$ cat src/rtl/uart_rx_fifo_if.sv
`default_nettype none
// ============================================================================
// Module   : uart_rx_fifo_if
// Brief    : Stream, status and control bundle of the UART receive FIFO.
// Revision : 1.0 - initial release
// ============================================================================
interface uart_rx_fifo_if #(
  parameter int DATA_WIDTH = 8,
  parameter int ADDR_WIDTH = 4
);
  logic [DATA_WIDTH-1:0] s_axis_data;
  logic                  s_axis_valid;
  logic                  s_axis_ready;
  logic [DATA_WIDTH-1:0] m_axis_data;
  logic                  m_axis_valid;
  logic                  m_axis_ready;
  logic [ADDR_WIDTH:0]   level;
  logic                  almost_full;
  logic                  overflow;
  logic [7:0]            drop_cnt;
  logic                  clr_overflow;

  // Environment side: UART receiver, host consumer and status reader.
  modport master (
    output s_axis_data, s_axis_valid, m_axis_ready, clr_overflow,
    input  s_axis_ready, m_axis_data, m_axis_valid, level, almost_full,
           overflow, drop_cnt
  );

  // FIFO side.
  modport slave (
    input  s_axis_data, s_axis_valid, m_axis_ready, clr_overflow,
    output s_axis_ready, m_axis_data, m_axis_valid, level, almost_full,
           overflow, drop_cnt
  );
endinterface
`default_nettype wire

$ cat src/rtl/uart_rx_fifo.sv
`default_nettype none
// ============================================================================
// Module   : uart_rx_fifo
// Brief    : Show-ahead circular byte FIFO behind a UART receiver, with level,
//            almost-full and sticky overrun tracking.
// Revision : 1.0 - initial release
// ============================================================================
module uart_rx_fifo #(
  parameter int DATA_WIDTH  = 8,
  parameter int ADDR_WIDTH  = 4,
  parameter int AFULL_LEVEL = 12
) (
  input  logic          i_clk,
  input  logic          i_rst,
  uart_rx_fifo_if.slave bus
);

  localparam int                  c_DEPTH   = 2 ** ADDR_WIDTH;
  localparam logic [ADDR_WIDTH:0] c_PTR_ONE = (ADDR_WIDTH + 1)'(1);
  localparam logic [ADDR_WIDTH:0] c_AFULL   = (ADDR_WIDTH + 1)'(AFULL_LEVEL);

  logic [DATA_WIDTH-1:0] mem_q [0:c_DEPTH-1];

  logic [ADDR_WIDTH:0] wr_ptr_q, wr_ptr_d;
  logic [ADDR_WIDTH:0] rd_ptr_q, rd_ptr_d;
  logic [ADDR_WIDTH:0] level_q,  level_d;
  logic                overflow_q, overflow_d;
  logic [7:0]          drop_cnt_q, drop_cnt_d;

  logic w_empty;
  logic w_full;
  logic w_pop;
  logic w_push;
  logic w_drop;

  // Extra pointer MSB tells full (MSBs differ) from empty (MSBs equal).
  assign w_empty = (wr_ptr_q == rd_ptr_q);
  assign w_full  = (wr_ptr_q[ADDR_WIDTH-1:0] == rd_ptr_q[ADDR_WIDTH-1:0]) &&
                   (wr_ptr_q[ADDR_WIDTH] != rd_ptr_q[ADDR_WIDTH]);

  assign w_pop  = !w_empty && bus.m_axis_ready;
  assign w_push = bus.s_axis_valid && (!w_full || w_pop);
  assign w_drop = bus.s_axis_valid && w_full && !w_pop;

  always_comb begin
    wr_ptr_d   = wr_ptr_q;
    rd_ptr_d   = rd_ptr_q;
    level_d    = level_q;
    overflow_d = overflow_q;
    drop_cnt_d = drop_cnt_q;

    if (w_push) begin
      wr_ptr_d = wr_ptr_q + c_PTR_ONE;
    end
    if (w_pop) begin
      rd_ptr_d = rd_ptr_q + c_PTR_ONE;
    end

    case ({w_push, w_pop})
      2'b10:   level_d = level_q + c_PTR_ONE;
      2'b01:   level_d = level_q - c_PTR_ONE;
      default: level_d = level_q;
    endcase

    // A drop coinciding with a clear restarts the count at one.
    if (w_drop) begin
      overflow_d = 1'b1;
      if (bus.clr_overflow) begin
        drop_cnt_d = 8'd1;
      end else if (drop_cnt_q != 8'hFF) begin
        drop_cnt_d = drop_cnt_q + 8'd1;
      end
    end else if (bus.clr_overflow) begin
      overflow_d = 1'b0;
      drop_cnt_d = 8'd0;
    end
  end

  always_ff @(posedge i_clk or negedge i_rst) begin
    if (!i_rst) begin
      wr_ptr_q   <= '0;
      rd_ptr_q   <= '0;
      level_q    <= '0;
      overflow_q <= 1'b0;
      drop_cnt_q <= 8'd0;
    end else begin
      wr_ptr_q   <= wr_ptr_d;
      rd_ptr_q   <= rd_ptr_d;
      level_q    <= level_d;
      overflow_q <= overflow_d;
      drop_cnt_q <= drop_cnt_d;
    end
  end

  always_ff @(posedge i_clk) begin
    if (w_push) begin
      mem_q[wr_ptr_q[ADDR_WIDTH-1:0]] <= bus.s_axis_data;
    end
  end

  assign bus.m_axis_data  = mem_q[rd_ptr_q[ADDR_WIDTH-1:0]];
  assign bus.m_axis_valid = !w_empty;
  assign bus.s_axis_ready = !w_full;
  assign bus.level        = level_q;
  assign bus.almost_full  = (level_q >= c_AFULL);
  assign bus.overflow     = overflow_q;
  assign bus.drop_cnt     = drop_cnt_q;

endmodule
`default_nettype wire

$ cat src/flat_wrapper.sv
// flat-port wrapper written by rule: the top's interface ports become plain ports
module uart_rx_fifo_flat 
#(
  parameter int DATA_WIDTH  = 8,
  parameter int ADDR_WIDTH  = 4,
  parameter int AFULL_LEVEL = 12
)
  (i_clk, i_rst, bus_s_axis_data, bus_s_axis_valid, bus_m_axis_ready, bus_clr_overflow, bus_s_axis_ready, bus_m_axis_data, bus_m_axis_valid, bus_level, bus_almost_full, bus_overflow, bus_drop_cnt);
  uart_rx_fifo_if #(.DATA_WIDTH(DATA_WIDTH), .ADDR_WIDTH(ADDR_WIDTH)) bus_i ();
  input  logic i_clk;
  input  logic i_rst;
  input wire logic [$bits(bus_i.s_axis_data)-1:0] bus_s_axis_data;
  input wire logic [$bits(bus_i.s_axis_valid)-1:0] bus_s_axis_valid;
  input wire logic [$bits(bus_i.m_axis_ready)-1:0] bus_m_axis_ready;
  input wire logic [$bits(bus_i.clr_overflow)-1:0] bus_clr_overflow;
  output wire logic [$bits(bus_i.s_axis_ready)-1:0] bus_s_axis_ready;
  output wire logic [$bits(bus_i.m_axis_data)-1:0] bus_m_axis_data;
  output wire logic [$bits(bus_i.m_axis_valid)-1:0] bus_m_axis_valid;
  output wire logic [$bits(bus_i.level)-1:0] bus_level;
  output wire logic [$bits(bus_i.almost_full)-1:0] bus_almost_full;
  output wire logic [$bits(bus_i.overflow)-1:0] bus_overflow;
  output wire logic [$bits(bus_i.drop_cnt)-1:0] bus_drop_cnt;
  assign bus_i.s_axis_data = bus_s_axis_data;
  assign bus_i.s_axis_valid = bus_s_axis_valid;
  assign bus_i.m_axis_ready = bus_m_axis_ready;
  assign bus_i.clr_overflow = bus_clr_overflow;
  assign bus_s_axis_ready = bus_i.s_axis_ready;
  assign bus_m_axis_data = bus_i.m_axis_data;
  assign bus_m_axis_valid = bus_i.m_axis_valid;
  assign bus_level = bus_i.level;
  assign bus_almost_full = bus_i.almost_full;
  assign bus_overflow = bus_i.overflow;
  assign bus_drop_cnt = bus_i.drop_cnt;
  uart_rx_fifo #(.DATA_WIDTH(DATA_WIDTH), .ADDR_WIDTH(ADDR_WIDTH), .AFULL_LEVEL(AFULL_LEVEL)) u_core (.i_clk(i_clk), .i_rst(i_rst), .bus(bus_i));
endmodule
$ cat config.mk
export PLATFORM = asap7
export DESIGN_NAME = uart_rx_fifo_flat
export DESIGN_NICKNAME = d
export VERILOG_FILES = /design/src/rtl/uart_rx_fifo_if.sv /design/src/rtl/uart_rx_fifo.sv /design/src/flat_wrapper.sv
export SDC_FILE = /design/constraint.sdc
export NUM_CORES = 1
export LEC_CHECK = 0
export BUFFER_PORTS_ARGS = -buffer_cell BUFx2_ASAP7_75t_R
export CORE_ASPECT_RATIO = 1.1
export CORE_UTILIZATION = 47
export CORNER = WC
export CTS_CLUSTER_SIZE = 10
export DETAILED_ROUTE_END_ITERATION = 10
export GPL_ROUTABILITY_DRIVEN = 1
export GPL_TIMING_DRIVEN = 0
export PLACE_DENSITY_LB_ADDON = 0.2
export SLEW_MARGIN = 20
export SYNTH_ARGS = -nofsm -noshare
export SYNTH_HDL_FRONTEND = slang
export SYNTH_SLANG_ARGS = --single-unit
$ cat constraint.sdc
# times in ps, capacitances in fF
create_clock -name i_clk -period 610 [get_ports i_clk]
set_input_delay 30.5 -clock i_clk [delete_from_list [all_inputs] [get_ports i_clk]]
set_output_delay 30.5 -clock i_clk [all_outputs]
set_load 1 [all_outputs]
== Yosys cells after proc, flatten, opt, wreduce, memory -nomap -nowiden ==
Memory sizes are Yosys's and may differ from the RTL's.
Cells that the tools add are included.
Widths: inputs -> output; s select.

* Memories kept: 1
* Bits in latches: 0
* Output and inout port bits: 25
* Memory bits (read-only): 0
* Input port bits: 13
* Logic and storage cells: 40
* Register bits: 24
* RAM bits: 128

{| class="wikitable"
|+ Memory list
! memory !! words !! width !! rd ports !! clocked after Yosys merged registers in !! write ports !! line !! source
|-
| u_core.mem_q || 16 || 8 || 1 || 0 || 1 || uart_rx_fifo.sv:22 || <nowiki>logic [DATA_WIDTH-1:0] mem_q [0:c_DEPTH-1];</nowiki>
|}

* Divide/modulo/power cells: 0
* Muxes and demuxes: 9
* Bitwise operators: 0
* Eq/ne operators: 6
* $mul: 0
* $add $sub $neg: 5
* Reductions and logical operators: 13
* Shift operators: 0
* Magnitude comparators: 1

{| class="wikitable"
|+ Operator list
! operator !! number
|-
| $mux 8 || 4
|-
| $add 5x1->5 const B || 3
|-
| $pmux 5 s2 || 1
|-
| $add 8x1->8 const B || 1
|-
| $ne 8x8->1 const B || 1
|-
| $reduce_bool 2->1 || 3
|-
| $eq 5x5->1 || 1
|-
| $ge 5x4->1 const B || 1
|-
| $logic_and 1x1->1 || 5
|-
| $sub 5x1->5 const B || 1
|-
| $eq 4x4->1 || 1
|-
| $mux 1 || 4
|-
| $logic_not 1->1 || 3
|-
| $eq 2x1->1 const B || 1
|-
| $eq 2x2->1 const B || 1
|-
| $reduce_and 2->1 || 1
|-
| $logic_or 1x1->1 || 1
|-
| $ne 1x1->1 || 1
|}

== Longest topological paths before layout ==
Gate-level depths: netlist (run 1).

* Word-level depth: 7
* Gate-level depth with buffers: 14
* Gate-level depth less buffers: 12

== Worst setup path before layout (run 1) ==
Ideal clock, no wire load.

* Kind: register to register
* From: register u_core.wr_ptr_q[1]
* To: register u_core.level_q[2], in the netlist u_core.bus.level[2]
* Arrival time: 654.5 ps
* Clock period less this slack: 690.4 ps
* Slack: -80.4 ps
* Buffers on the path: 1
* Cell stages (with the launch flop): 12
* Required time: 574.0 ps
* Setup time: 36.0 ps
* Path through: DFFASRHQNx1 -> XNOR2x2 -> AND4x2 -> BUFx6f -> AO21x2 -> NOR2x1 -> FAx1 -> INVx1 -> FAx1 -> OR3x1 -> OAI21x1 -> AO221x1

* Cells in the longest elaborated chain, start to end: 7
* Elaborated cells between the ends (all ways): 12
* Those cells by class: eq/ne: 4; mux: 1; reduce/logical: 7

{| class="wikitable"
|+ Ends and longest elaborated chain
! element !! line !! source
|-
| start: declaration || uart_rx_fifo.sv:24 || <nowiki>logic [ADDR_WIDTH:0] wr_ptr_q, wr_ptr_d;</nowiki>
|-
| start signal: assignment || uart_rx_fifo.sv:87 || <nowiki>wr_ptr_q <= wr_ptr_d;</nowiki>
|-
| $eq 5x5->1 / $eq 4x4->1 (equally long branches) || uart_rx_fifo.sv:37, uart_rx_fifo.sv:38 ||
|-
| $logic_not 1->1 / $logic_and 1x1->1 (equally long branches) || uart_rx_fifo.sv:41, uart_rx_fifo.sv:38 ||
|-
| $logic_and 1x1->1 / $logic_not 1->1 (equally long branches) || uart_rx_fifo.sv:41, uart_rx_fifo.sv:42 ||
|-
| $logic_or 1x1->1 || uart_rx_fifo.sv:42 || <nowiki>assign w_push = bus.s_axis_valid && (!w_full || w_pop);</nowiki>
|-
| $logic_and 1x1->1 || uart_rx_fifo.sv:42 ||
|-
| $eq 2x1->1 / $eq 2x2->1 (equally long branches) || uart_rx_fifo.sv:59 || <nowiki>case ({w_push, w_pop})</nowiki>
|-
| $pmux 5 s2 / $reduce_bool 2->1 (equally long branches) || - ||
|-
| end signal: assignment || uart_rx_fifo.sv:89 || <nowiki>level_q <= level_d;</nowiki>
|-
| end: declaration || uart_rx_fifo.sv:26 || <nowiki>logic [ADDR_WIDTH:0] level_q, level_d;</nowiki>
|}

Parallel ways exist; a longest one is shown, timed or not.
A chain may end at the register's enable or synchronous reset.

== Worst setup path after layout (run 1) ==
* From: register u_core.rd_ptr_q[1]
* To: register u_core.level_q[2], in the netlist u_core.bus.level[2]

* Cells in the longest elaborated chain, start to end: 7
* Elaborated cells between the ends (all ways): 12
* Those cells by class: eq/ne: 4; mux: 1; reduce/logical: 7

{| class="wikitable"
|+ Ends and longest elaborated chain
! element !! line !! source
|-
| start: declaration || uart_rx_fifo.sv:25 || <nowiki>logic [ADDR_WIDTH:0] rd_ptr_q, rd_ptr_d;</nowiki>
|-
| start signal: assignment || uart_rx_fifo.sv:88 || <nowiki>rd_ptr_q <= rd_ptr_d;</nowiki>
|-
| $eq 5x5->1 / $eq 4x4->1 (equally long branches) || uart_rx_fifo.sv:37, uart_rx_fifo.sv:38 ||
|-
| $logic_not 1->1 / $logic_and 1x1->1 (equally long branches) || uart_rx_fifo.sv:41, uart_rx_fifo.sv:38 ||
|-
| $logic_and 1x1->1 / $logic_not 1->1 (equally long branches) || uart_rx_fifo.sv:41, uart_rx_fifo.sv:42 ||
|-
| $logic_or 1x1->1 || uart_rx_fifo.sv:42 ||
|-
| $logic_and 1x1->1 || uart_rx_fifo.sv:42 ||
|-
| $eq 2x1->1 / $eq 2x2->1 (equally long branches) || uart_rx_fifo.sv:59 ||
|-
| $pmux 5 s2 / $reduce_bool 2->1 (equally long branches) || - ||
|}

Parallel ways exist; a longest one is shown, timed or not.

==> out/summary.txt, run 1 <==
WL per Instance: 2.13 um
power per cell area: 10700 mW/mm^2
Syn Area/Cell: 0.132 um^2
Cells after DPL: 1034
DRT Pass-1 Iters: 4
Setup CP Type: flip-flop to flip-flop
FMAX: 1600 MHz
top post-synthesis cells by count: 224 x NAND2x1, 135 x OA21x2, 128 x DFFHQNx1
final worst setup slack: -14.8 ps
status: complete, but fails checks
die area: 307 um^2
Reg2Reg Depth: 11
clk slew on worst S/H paths: 23 ps
Tot GR Track Use: 0.0934
Final nets: 994
Final period util: 1.02
DR DRC count: 0
die height: 18.3 um
Initial Util: 0.481
RSZ-0062 raised after global routing: yes
clock buffer depth: 2
worst skew pair latency: 123 ps
xor/xnor share of the synthesized area: 0.0276
combinational family with the most area after synthesis: simple AND/OR/NAND/NOR gates
register area share after synthesis: 0.411
Finished Layout Cells: 1110
Row Count: 59
reg2reg start: u_core.rd_ptr_q[1]$_DFFE_PN0P_
failing checks: negative hold slack, negative setup slack
Final Hold Vio Count: 1
GPL Wtd Cong: 0.599
Setup Skew: 8.37 ps
Post-synth top flop: DFFHQNx1
Worst Tran Pin Value: 167 ps
area grow syn2layout: 14.2%
r2r setup slk: -15 ps
final setup vio count: 2
Rel. slew slack: 0.478
num ports: 38
post-synth top area share: 0.330
HP Class: primary input to async pin
Worst setup SP type: flip-flop
Cell Area, Synth: 113 um^2
Syn. warnings: 1
Iteration-0 DRC Markers: 166
crit path max fanout: 3
CTS buffer count: 17
# clock sinks: 152
max cap viols: 0
vias in the first global route: 7004
fraction of registers with async set/reset: 0.158
final WL: 2370 um
share of post-route cells with drive strength above 1: 0.423
DR vias: 7807
Max Transition Viols Final: 0
DP HPWL: 1720 um
Compound-Gate Fraction of Synth Area: 0.229
Critical Path RT: 700 ps
WHS: -0.226 ps
leading area contributor after synthesis: DFFHQNx1
Adder-Cell Fraction of Synth Area: 0.00361
count leader, synth: NAND2x1
Worst Setup End Kind: flip-flop
Clock Root Buffer: BUFx4
antenna fix cells: 0
core box area: 235 um^2
Die W: 16.8 um
vias per inst: 7.03
P_leak: 1450 nW
VDD IR max: 3230 uV
CP arrival: 715 ps
fin crit period: 625 ps
Post-Syn Instances: 856
Yosys reg bits: 152
Antenna Nets Post-Route: 0
CTS tree: done
H-tree levels: 4
Simple-Gate Fraction of Synth Area: 0.241
first-pass GRT wire length: 3650 um
largest net degree at the start of global routing: 25
R2R Path End: u_core.bus.level[2]$_DFFE_PN0P_
total negative slack: -26.6 ps
post-synthesis cell type count: 39
top cells by area, synth: DFFHQNx1 33%, NAND2x1 17%, OA21x2 12%
final core occ: 0.550
# port buffers: 37
GRT Residual Overflow: 0
-- through the flow --
step / worst slack [ps] / hold WS (ps) / area, um^2 / power (mW)
final: -14.8 / -0.226 / 129 / 1.38
after global routing: -35.3 / 0.380 / 129 / 1.43
after CTS: -24.9 / 0.777 / 129 / 1.38
after detailed placement: -127 / 60.6 / 120 / 1.16
after global placement: -125 / 59.8 / 120 / 1.15
after floorplan: -76.8 / 2.25 / 114 / 1.05
-- power by group --
| part | internal, mW | switching [mW] |
|---|---|---|
| sequential | 0.420 | 0.0829 |
| clock | 0.118 | 0.0866 |
| combinational | 0.375 | 0.300 |
-- what timing repair did --
item / CTS / global route
endpoints found under the setup margin: 8 / 11
gates resized for setup: 11 / 19
setup buffers: 16 / 3
hold buffers: 27 / 0
endpoints found under the hold margin: 83 / 0
pin swaps: 5 / 7
-- flip-flops by register name, summed over array words and instances (netlist names) --
signal / cells
u_core.bus.drop_cnt: 8
u_core.bus.level: 5
u_core.bus.overflow: 1
u_core.mem_q: 128
u_core.rd_ptr_q: 5
u_core.wr_ptr_q: 5
-- worst max-delay path by stage --
| stage | from | to | slack, ps | cells past startpoint |
|---|---|---|---|---|
| after floorplan | u_core.wr_ptr_q[1]$_DFFE_PN0P_ | u_core.bus.level[2]$_DFFE_PN0P_ | -77 | 11 |
| after global placement | u_core.rd_ptr_q[1]$_DFFE_PN0P_ | u_core.bus.level[2]$_DFFE_PN0P_ | -125 | 11 |
| after detailed placement | u_core.rd_ptr_q[1]$_DFFE_PN0P_ | u_core.bus.level[2]$_DFFE_PN0P_ | -127 | 11 |
| after CTS | u_core.rd_ptr_q[0]$_DFFE_PN0P_ | u_core.bus.level[2]$_DFFE_PN0P_ | -25 | 12 |
| after global routing | u_core.rd_ptr_q[1]$_DFFE_PN0P_ | u_core.bus.level[2]$_DFFE_PN0P_ | -35 | 12 |
| final | u_core.rd_ptr_q[1]$_DFFE_PN0P_ | u_core.bus.level[2]$_DFFE_PN0P_ | -15 | 11 |
-- layer usage --
layer  part of all wire  wire length (um)  vias to the layer above  track usage
M7                    0                 0                        -            0
M6                    0                 0                        0            0
M5                0.023                54                        0       0.0226
M4                0.067               158                       44       0.0190
M3                 0.50              1180                      374        0.194
M2                 0.41               968                     4303        0.217
M1                    -                 -                     3086            -
-- cell type report --
cell class                      count  area, um^2
Sequential cell                   152        46.4
Inverter                           71        3.15
Timing Repair Buffer               83        6.09
Fill cell                        1270         106
Multi-Input combinational cell    561        56.8
Buffer                             69        7.19
Tie cell                           24        1.05
Clock buffer                       26        4.48
Clock inverter                      6       0.481
Tap cell                          118        3.44
-- worst max-delay path: stages, from the launching register on --
cell,delay [ps]
DFFASRHQNx1,104
XNOR2x2,51
AND4x2,60
AO21x2,42
NOR2x2,21
FAx1,46
INVx1,39
FAx1,80
BUFx3,41
OR3x1,49
OAI21x1,13
AO221x1,44
-- cells in the final DEF, fill, tap and decap left out, drive strengths merged, types with 2 or more instances in the layout --
master / netlist / final
NOR2: 8 / 8
NOR3: 2 / 2
DFFASRHQN: 24 / 24
OR4: 6 / 6
AO221: 2 / 2
AO32: 2 / 2
DFFHQN: 128 / 128
OA33: 8 / 8
AO33: 12 / 12
BUF: 71 / 178
OAI21: 5 / 5
AND3: 10 / 10
XNOR2: 16 / 16
OA211: 42 / 42
AND5: 2 / 2
FA: 2 / 2
NAND2: 226 / 226
OR3: 19 / 19
AND4: 2 / 2
TIEHI: 1 / 24
AOI21: 5 / 5
INV: 71 / 77
AO21: 27 / 27
OR5: 12 / 12
AND2: 12 / 12
XOR2: 3 / 3
OA21: 135 / 135
-- logic make-up after synthesis --
kind of cell    Yosys count
flops                   152
buf+inv                 142
other cells               1
simple gates            301
compound gates          239
fa+ha+maj                 2
xor+xnor                 19
(Power assumes the default switching activity.)
==> run 2: changes to the inputs <==
Settings changed: CELL_PAD_IN_SITES_DETAIL_PLACEMENT set to 0, CELL_PAD_IN_SITES_GLOBAL_PLACEMENT set to 1, CORE_UTILIZATION 47 to 45.
==> run 2 against run 1 <==
The flow finishes with violations (negative setup slack). Cell area rose by 1.3%. Final cell count increased by 0.54%. Clock power increased by 3%. Critical path depth is 1 higher. Largest power group unchanged.
==> out/summary.txt, run 2 (synthesis results as in run 1) <==
status: complete, but fails checks
failing checks: negative setup slack
clk slew on worst S/H paths: 26 ps (+3 ps)
Finished Layout Cells: 1116 (+0.54%)
final setup vio count: 1 (-1)
Antenna Nets Post-Route: 0 (unchanged)
Fillers: 1353 (+6.5%)
GRT Residual Overflow: 0 (unchanged)
first-pass GRT wire length: 3830 um (+5.1%)
Iteration-0 DRC Markers: 164 (-1.2%)
vias per inst: 6.98 (-0.74%)
worst skew pair latency: 127 ps (+4 ps)
Worst Tran Pin Value: 174 ps (+6.61 ps)
Die W: 17.1 um (+1.9%)
Final Hold Vio Count: 0 (-1)
final WL: 2490 um (+5.2%)
HP Class: primary input to flip-flop
CP max-delay cell: DFFASRHQNx1
power per cell area: 10700 mW/mm^2 (-0.26%)
hold path depth: 4
die area: 319 um^2 (+3.9%)
antenna fix cells: 0 (unchanged)
share of post-route cells with drive strength above 1: 0.425 (+0.00116)
RSZ-0062 raised after global routing: yes
WHS: 1.92 ps (+2.15 ps)
total negative slack: -10.7 ps (+15.9 ps)
Row Count: 61 (+3.4%)
commonest non-fill, non-tap cells in the layout: 224 x NAND2x1, 135 x OA21x2, 128 x DFFHQNx1
P_leak: 1460 nW (+0.87%)
CP peak stage delay: 90 ps (-14 ps)
Rel. slew slack: 0.457 (-0.0207)
Clock Root Buffer: BUFx4
fin area: 131 um^2 (+1.3%)
DR vias: 7791 (-0.20%)
Worst setup SP type: flip-flop
M4 routed WL: 130 um (-18%)
core box area: 248 um^2 (+5.7%)
crit path max fanout: 3 (unchanged)
critical path's top delay family: adder cells
VDD IR max: 3360 uV (+4.1%)
area grow syn2layout: 15.7%
vias in the first global route: 7361 (+5.1%)
WP buf/inv: 3 (+1)
Max Transition Viols Final: 0 (unchanged)
Final period util: 1.02 (-0.00684)
num ports: 38 (unchanged)
WL per Instance: 2.23 um (+4.6%)
largest net degree at the start of global routing: 25 (unchanged)
Final nets: 996 (+0.20%)
CTS buffer count: 17 (unchanged)
placed inst area: 120 um^2 (about the same)
Initial Util: 0.456 (-0.0258)
most common cell after layout, fill and taps aside: NAND2x1
# port buffers: 37 (unchanged)
Reg2Reg Depth: 12 (+1)
die height: 18.6 um (+2.0%)
Power, Total: 1.40 mW (+1.0%)
fin crit period: 621 ps (-4.17 ps)
Cells after DPL: 1038 (+0.39%)
CP arrival: 715 ps (about the same)
clock buffer depth: 2 (unchanged)
DR top layer: M5
CP dominant cell by count: FAx1
max cap viols: 0 (unchanged)
final core occ: 0.527 (-0.0227)
DR DRC count: 0 (unchanged)
DRT Pass-1 Iters: 4 (unchanged)
Worst Setup End Kind: flip-flop
Critical Path RT: 704 ps (+4 ps)
FMAX: 1610 MHz (+0.67%)
dpl ws: -127 ps (+0.147 ps)
# clock sinks: 152 (unchanged)
worst-path cell chain: BUFx6f -> XNOR2x1 -> AND4x2 -> AO21x2 -> NOR2x2 -> FAx1 -> INVx1 -> FAx1 -> BUFx3 -> OR3x1 -> OAI21x1 -> AO221x1
H-tree levels: 4 (unchanged)
wire length on M2: 1020 um (+5.4%)
CTS tree: done
GPL Wtd Cong: 0.579 (-3.3%)
wire length on M3: 1300 um (+10%)
DP HPWL: 1800 um (+4.6%)
Setup Skew: 8.60 ps (+0.234 ps)
final worst setup slack: -10.7 ps (+4.17 ps)
Tot GR Track Use: 0.0958 (+0.00240)
max reg flops: 128 (unchanged)
Setup CP Type: flip-flop to flip-flop
WP depth: 12 (+1)
[run 2: cell count changes in the layout (fill, tap and decap cells not counted), moves of 2 or more]
cell	delta
INVx4	-3
BUFx2	-4
BUFx4f	-2
CKINVDCx6p67	+3
BUFx8	-4
CKINVDCx5p33	+2
INVx5	+3
INVx6	+3
[run 2: power breakdown]
group	switching, mW	internal, mW
Sequential	0.0819	0.420
Combinational	0.304	0.380
Clock	0.107	0.104
[run 2: worst register-to-register path: stages, from the launching register on]
cell	delay, ps
DFFASRHQNx1	90
BUFx6f	33
XNOR2x1	30
AND4x2	58
AO21x2	42
NOR2x2	20
FAx1	43
INVx1	38
FAx1	85
BUFx3	42
OR3x1	50
OAI21x1	13
AO221x1	46
[run 2: what timing repair did]
action / 4_1_cts / 5_1_grt
resized for setup: 15 / 23
hold buffers: 28 / 0
pin swaps: 5 / 4
hold endpoints to repair: 83 / 0
setup endpoints to repair: 8 / 11
setup buffers: 16 / 3
[run 2: layout make-up]
type | instances | area, um^2 | area share
multi-input combinational | 561 | 56.8 | 0.435
tie | 24 | 1.05 | 0.00803
clock buffer | 17 | 3.37 | 0.0258
inverter | 71 | 3.15 | 0.0241
clock inverter | 15 | 2.71 | 0.0207
timing repair buffer | 84 | 6.14 | 0.0469
sequential | 152 | 46.4 | 0.355
tap | 122 | 3.56 | 0.0272
buffer | 70 | 7.52 | 0.0575
[run 2: path summary, 6_finish.rpt]
kind	startpoint	to	slack, ps
max	u_core.rd_ptr_q[3]$_DFFE_PN0P_	u_core.bus.level[2]$_DFFE_PN0P_	-11
min	bus_s_axis_valid	u_core.bus.overflow$_DFFE_PN0P_	2
max reg2reg	u_core.rd_ptr_q[3]$_DFFE_PN0P_	u_core.bus.level[2]$_DFFE_PN0P_	-11
min reg2reg	u_core.bus.overflow$_DFFE_PN0P_	u_core.bus.overflow$_DFFE_PN0P_	84
max in group asynchronous	i_rst	u_core.rd_ptr_q[1]$_DFFE_PN0P_	531
min in group asynchronous	i_rst	u_core.bus.drop_cnt[2]$_DFFE_PN0P_	20
[run 2: metal layers]
layer  track usage  vias to the layer above
M1               -                     3089
M2           0.212                     4372
M3           0.213                      291
M4          0.0214                       39
M5          0.0160                        0
M6               0                        0
M7               0                        -
==> run 3: changes to the inputs <==
Settings changed: SETUP_SLACK_MARGIN set to 15.0.
==> run 3 against run 2 <==
Clock skew decreased by 0.15 ps. The flow still finishes with violations (negative setup slack). First-iteration DRC count rose by 23%. Total power increased by 2.7%. Non-clock buffer count stayed put. Clock power up 9%. Highest routed layer unchanged.
==> out/summary.txt, run 3 (synthesis results as in run 1) <==
CP max-delay cell: DFFASRHQNx1
Setup Skew: 8.45 ps (-0.153 ps)
DRT Pass-1 Iters: 4 (unchanged)
failing checks: negative setup slack
antenna fix cells: 0 (unchanged)
Row Count: 61 (unchanged)
Tot GR Track Use: 0.0944 (-0.00139)
fin crit period: 641 ps (+20.0 ps)
sequential cell area: 46.4 um^2 (unchanged)
critical path's top delay family: simple AND/OR/NAND/NOR gates
largest net degree at the start of global routing: 25 (unchanged)
die height: 18.6 um (unchanged)
power per cell area: 10900 mW/mm^2 (+1.4%)
Fillers: 1310 (-3.2%)
final setup vio count: 3 (+2)
WHS: 1.82 ps (-0.104 ps)
M3 Use GR: 0.209 (-0.00397)
# clock sinks: 152 (unchanged)
Die W: 17.1 um (unchanged)
M2 Usage GRT: 0.213 (+0.000872)
worst skew pair latency: 125 ps (-2 ps)
first-pass GRT wire length: 3820 um (-0.44%)
max reg flops: 128 (unchanged)
Critical Path RT: 702 ps (-2 ps)
GRT Max-Usage Layer: M2
Clock Root Buffer: BUFx4
Worst Tran Pin Value: 169 ps (-4.79 ps)
worst-path cell chain: XNOR2x1 -> AND4x2 -> BUFx6f -> AO21x2 -> NOR2x2 -> FAx1 -> INVx1 -> FAx1 -> BUFx3 -> OR3x1 -> OAI21x1 -> AO221x1
GPL Wtd Cong: 0.588 (+1.7%)
clock buffer depth: 2 (unchanged)
num ports: 38 (unchanged)
Initial Util: 0.456 (unchanged)
reg2reg start: u_core.wr_ptr_q[2]$_DFFE_PN0P_
HP Class: primary input to flip-flop
Final nets: 996 (unchanged)
most common cell after layout, fill and taps aside: NAND2x1
area of the multi-input gates: 56.8 um^2 (unchanged)
DP HPWL: 1790 um (-0.33%)
FMAX: 1560 MHz (-3.1%)
commonest non-fill, non-tap cells in the layout: 224 x NAND2x1, 135 x OA21x2, 128 x DFFHQNx1
CTS tree: done
clk slew on worst S/H paths: 25 ps (about the same)
final worst setup slack: -30.6 ps (-20.0 ps)
Max Transition Viols Final: 0 (unchanged)
Final period util: 1.05 (+0.0327)
P_leak: 1500 nW (+2.8%)
CTS buffer count: 17 (unchanged)
share of post-route cells with drive strength above 1: 0.426 (+0.00101)
max cap viols: 0 (unchanged)
Setup CP Type: flip-flop to flip-flop
placed inst area: 120 um^2 (unchanged)
H-tree levels: 4 (unchanged)
final WL: 2480 um (-0.44%)
status: complete, but fails checks
Rel. slew slack: 0.472 (+0.0150)
core box area: 248 um^2 (unchanged)
DR DRC count: 0 (unchanged)
WL per Instance: 2.22 um (-0.44%)
Iteration-0 DRC Markers: 202 (+23%)
start point of the worst hold path: bus_s_axis_valid
CP peak stage delay: 111 ps (+20 ps)
Final Hold Vio Count: 0 (unchanged)
Worst Setup End Kind: flip-flop
CP arrival: 733 ps (+18 ps)
CP startpoint: u_core.wr_ptr_q[2]$_DFFE_PN0P_
CP dominant cell by count: FAx1
GRT Residual Overflow: 0 (unchanged)
Antenna Nets Post-Route: 0 (unchanged)
VDD IR max: 3560 uV (+5.9%)
area grow syn2layout: 17.0%
vias in the first global route: 7230 (-1.8%)
WP buf/inv: 3 (unchanged)
M4 usage: 0.0184 (-0.00302)
# port buffers: 37 (unchanged)
RSZ-0062 raised after global routing: yes
fin area: 132 um^2 (+1.2%)
crit path max fanout: 4 (+1)
vias per inst: 7.05 (+0.92%)
Worst setup SP type: flip-flop
DR vias: 7863 (+0.92%)
die area: 319 um^2 (unchanged)
==> run 3: final timing paths <==
check,endpoint,slack [ps],cells past startpoint
max,u_core.bus.level[2]$_DFFE_PN0P_,-31,12
max in group asynchronous,u_core.rd_ptr_q[3]$_DFFE_PN0P_,535,5
min in group asynchronous,u_core.bus.drop_cnt[2]$_DFFE_PN0P_,21,5
min,u_core.bus.overflow$_DFFE_PN0P_,2,4
min reg2reg,u_core.bus.overflow$_DFFE_PN0P_,84,1
max reg2reg,u_core.bus.level[2]$_DFFE_PN0P_,-31,12
==> run 3: power by group <==
group / leakage (nW) / internal (mW) / switching, mW / total, mW
clock network: 111 / 0.128 / 0.101 / 0.229
logic: 919 / 0.395 / 0.308 / 0.704
registers: 473 / 0.420 / 0.0824 / 0.503
total: 1500 / 0.942 / 0.492 / 1.44
==> run 3: per-layer routing <==
metal | vias to the layer above | wire (um)
M4 | 32 | 137
M5 | 0 | 28
M6 | 0 | 0
M2 | 4413 | 1000
M3 | 325 | 1310
M7 | - | 0
M1 | 3093 | -
==> run 3: through the flow <==
step | worst slack [ps] | cells | TNS, ps | total power, mW | utilization
5_1_grt | -48.8 | 1116 | -118 | 1.48 | 0.533
3_5_place_dp | -133 | 1038 | -338 | 1.16 | 0.485
3_3_place_gp | -132 | 1038 | -331 | 1.16 | 0.485
6_report | -30.6 | 1116 | -67.6 | 1.44 | 0.533
2_1_floorplan | -76.8 | 879 | -161 | 1.05 | -
4_1_cts | -26.7 | 1112 | -39.5 | 1.41 | 0.527
==> run 3: area by class of cell <==
class / count / area share
multi-input cells: 561 / 0.429
repair buffers: 83 / 0.0464
inverters: 71 / 0.0241
clock buffers: 21 / 0.0332
clock inverters: 11 / 0.0167
flip-flops and latches: 152 / 0.351
tie cells: 24 / 0.00793
plain buffers: 71 / 0.0645
well taps: 122 / 0.0269
==> run 3: repair_timing <==
item,CTS,global route
endpoints found under the setup margin,12,11
cloned,0,1
pin swaps,7,5
hold buffers,27,0
resized for setup,28,29
setup buffers,15,4
hold endpoints to repair,83,0
==> run 3: tightest hold or removal path: cells and delay by family <==
| family | cells | cell delay, ps |
|---|---|---|
| compound gates | 1 | 15 |
| buf+inv | 1 | 35 |
| simple gates | 2 | 68 |
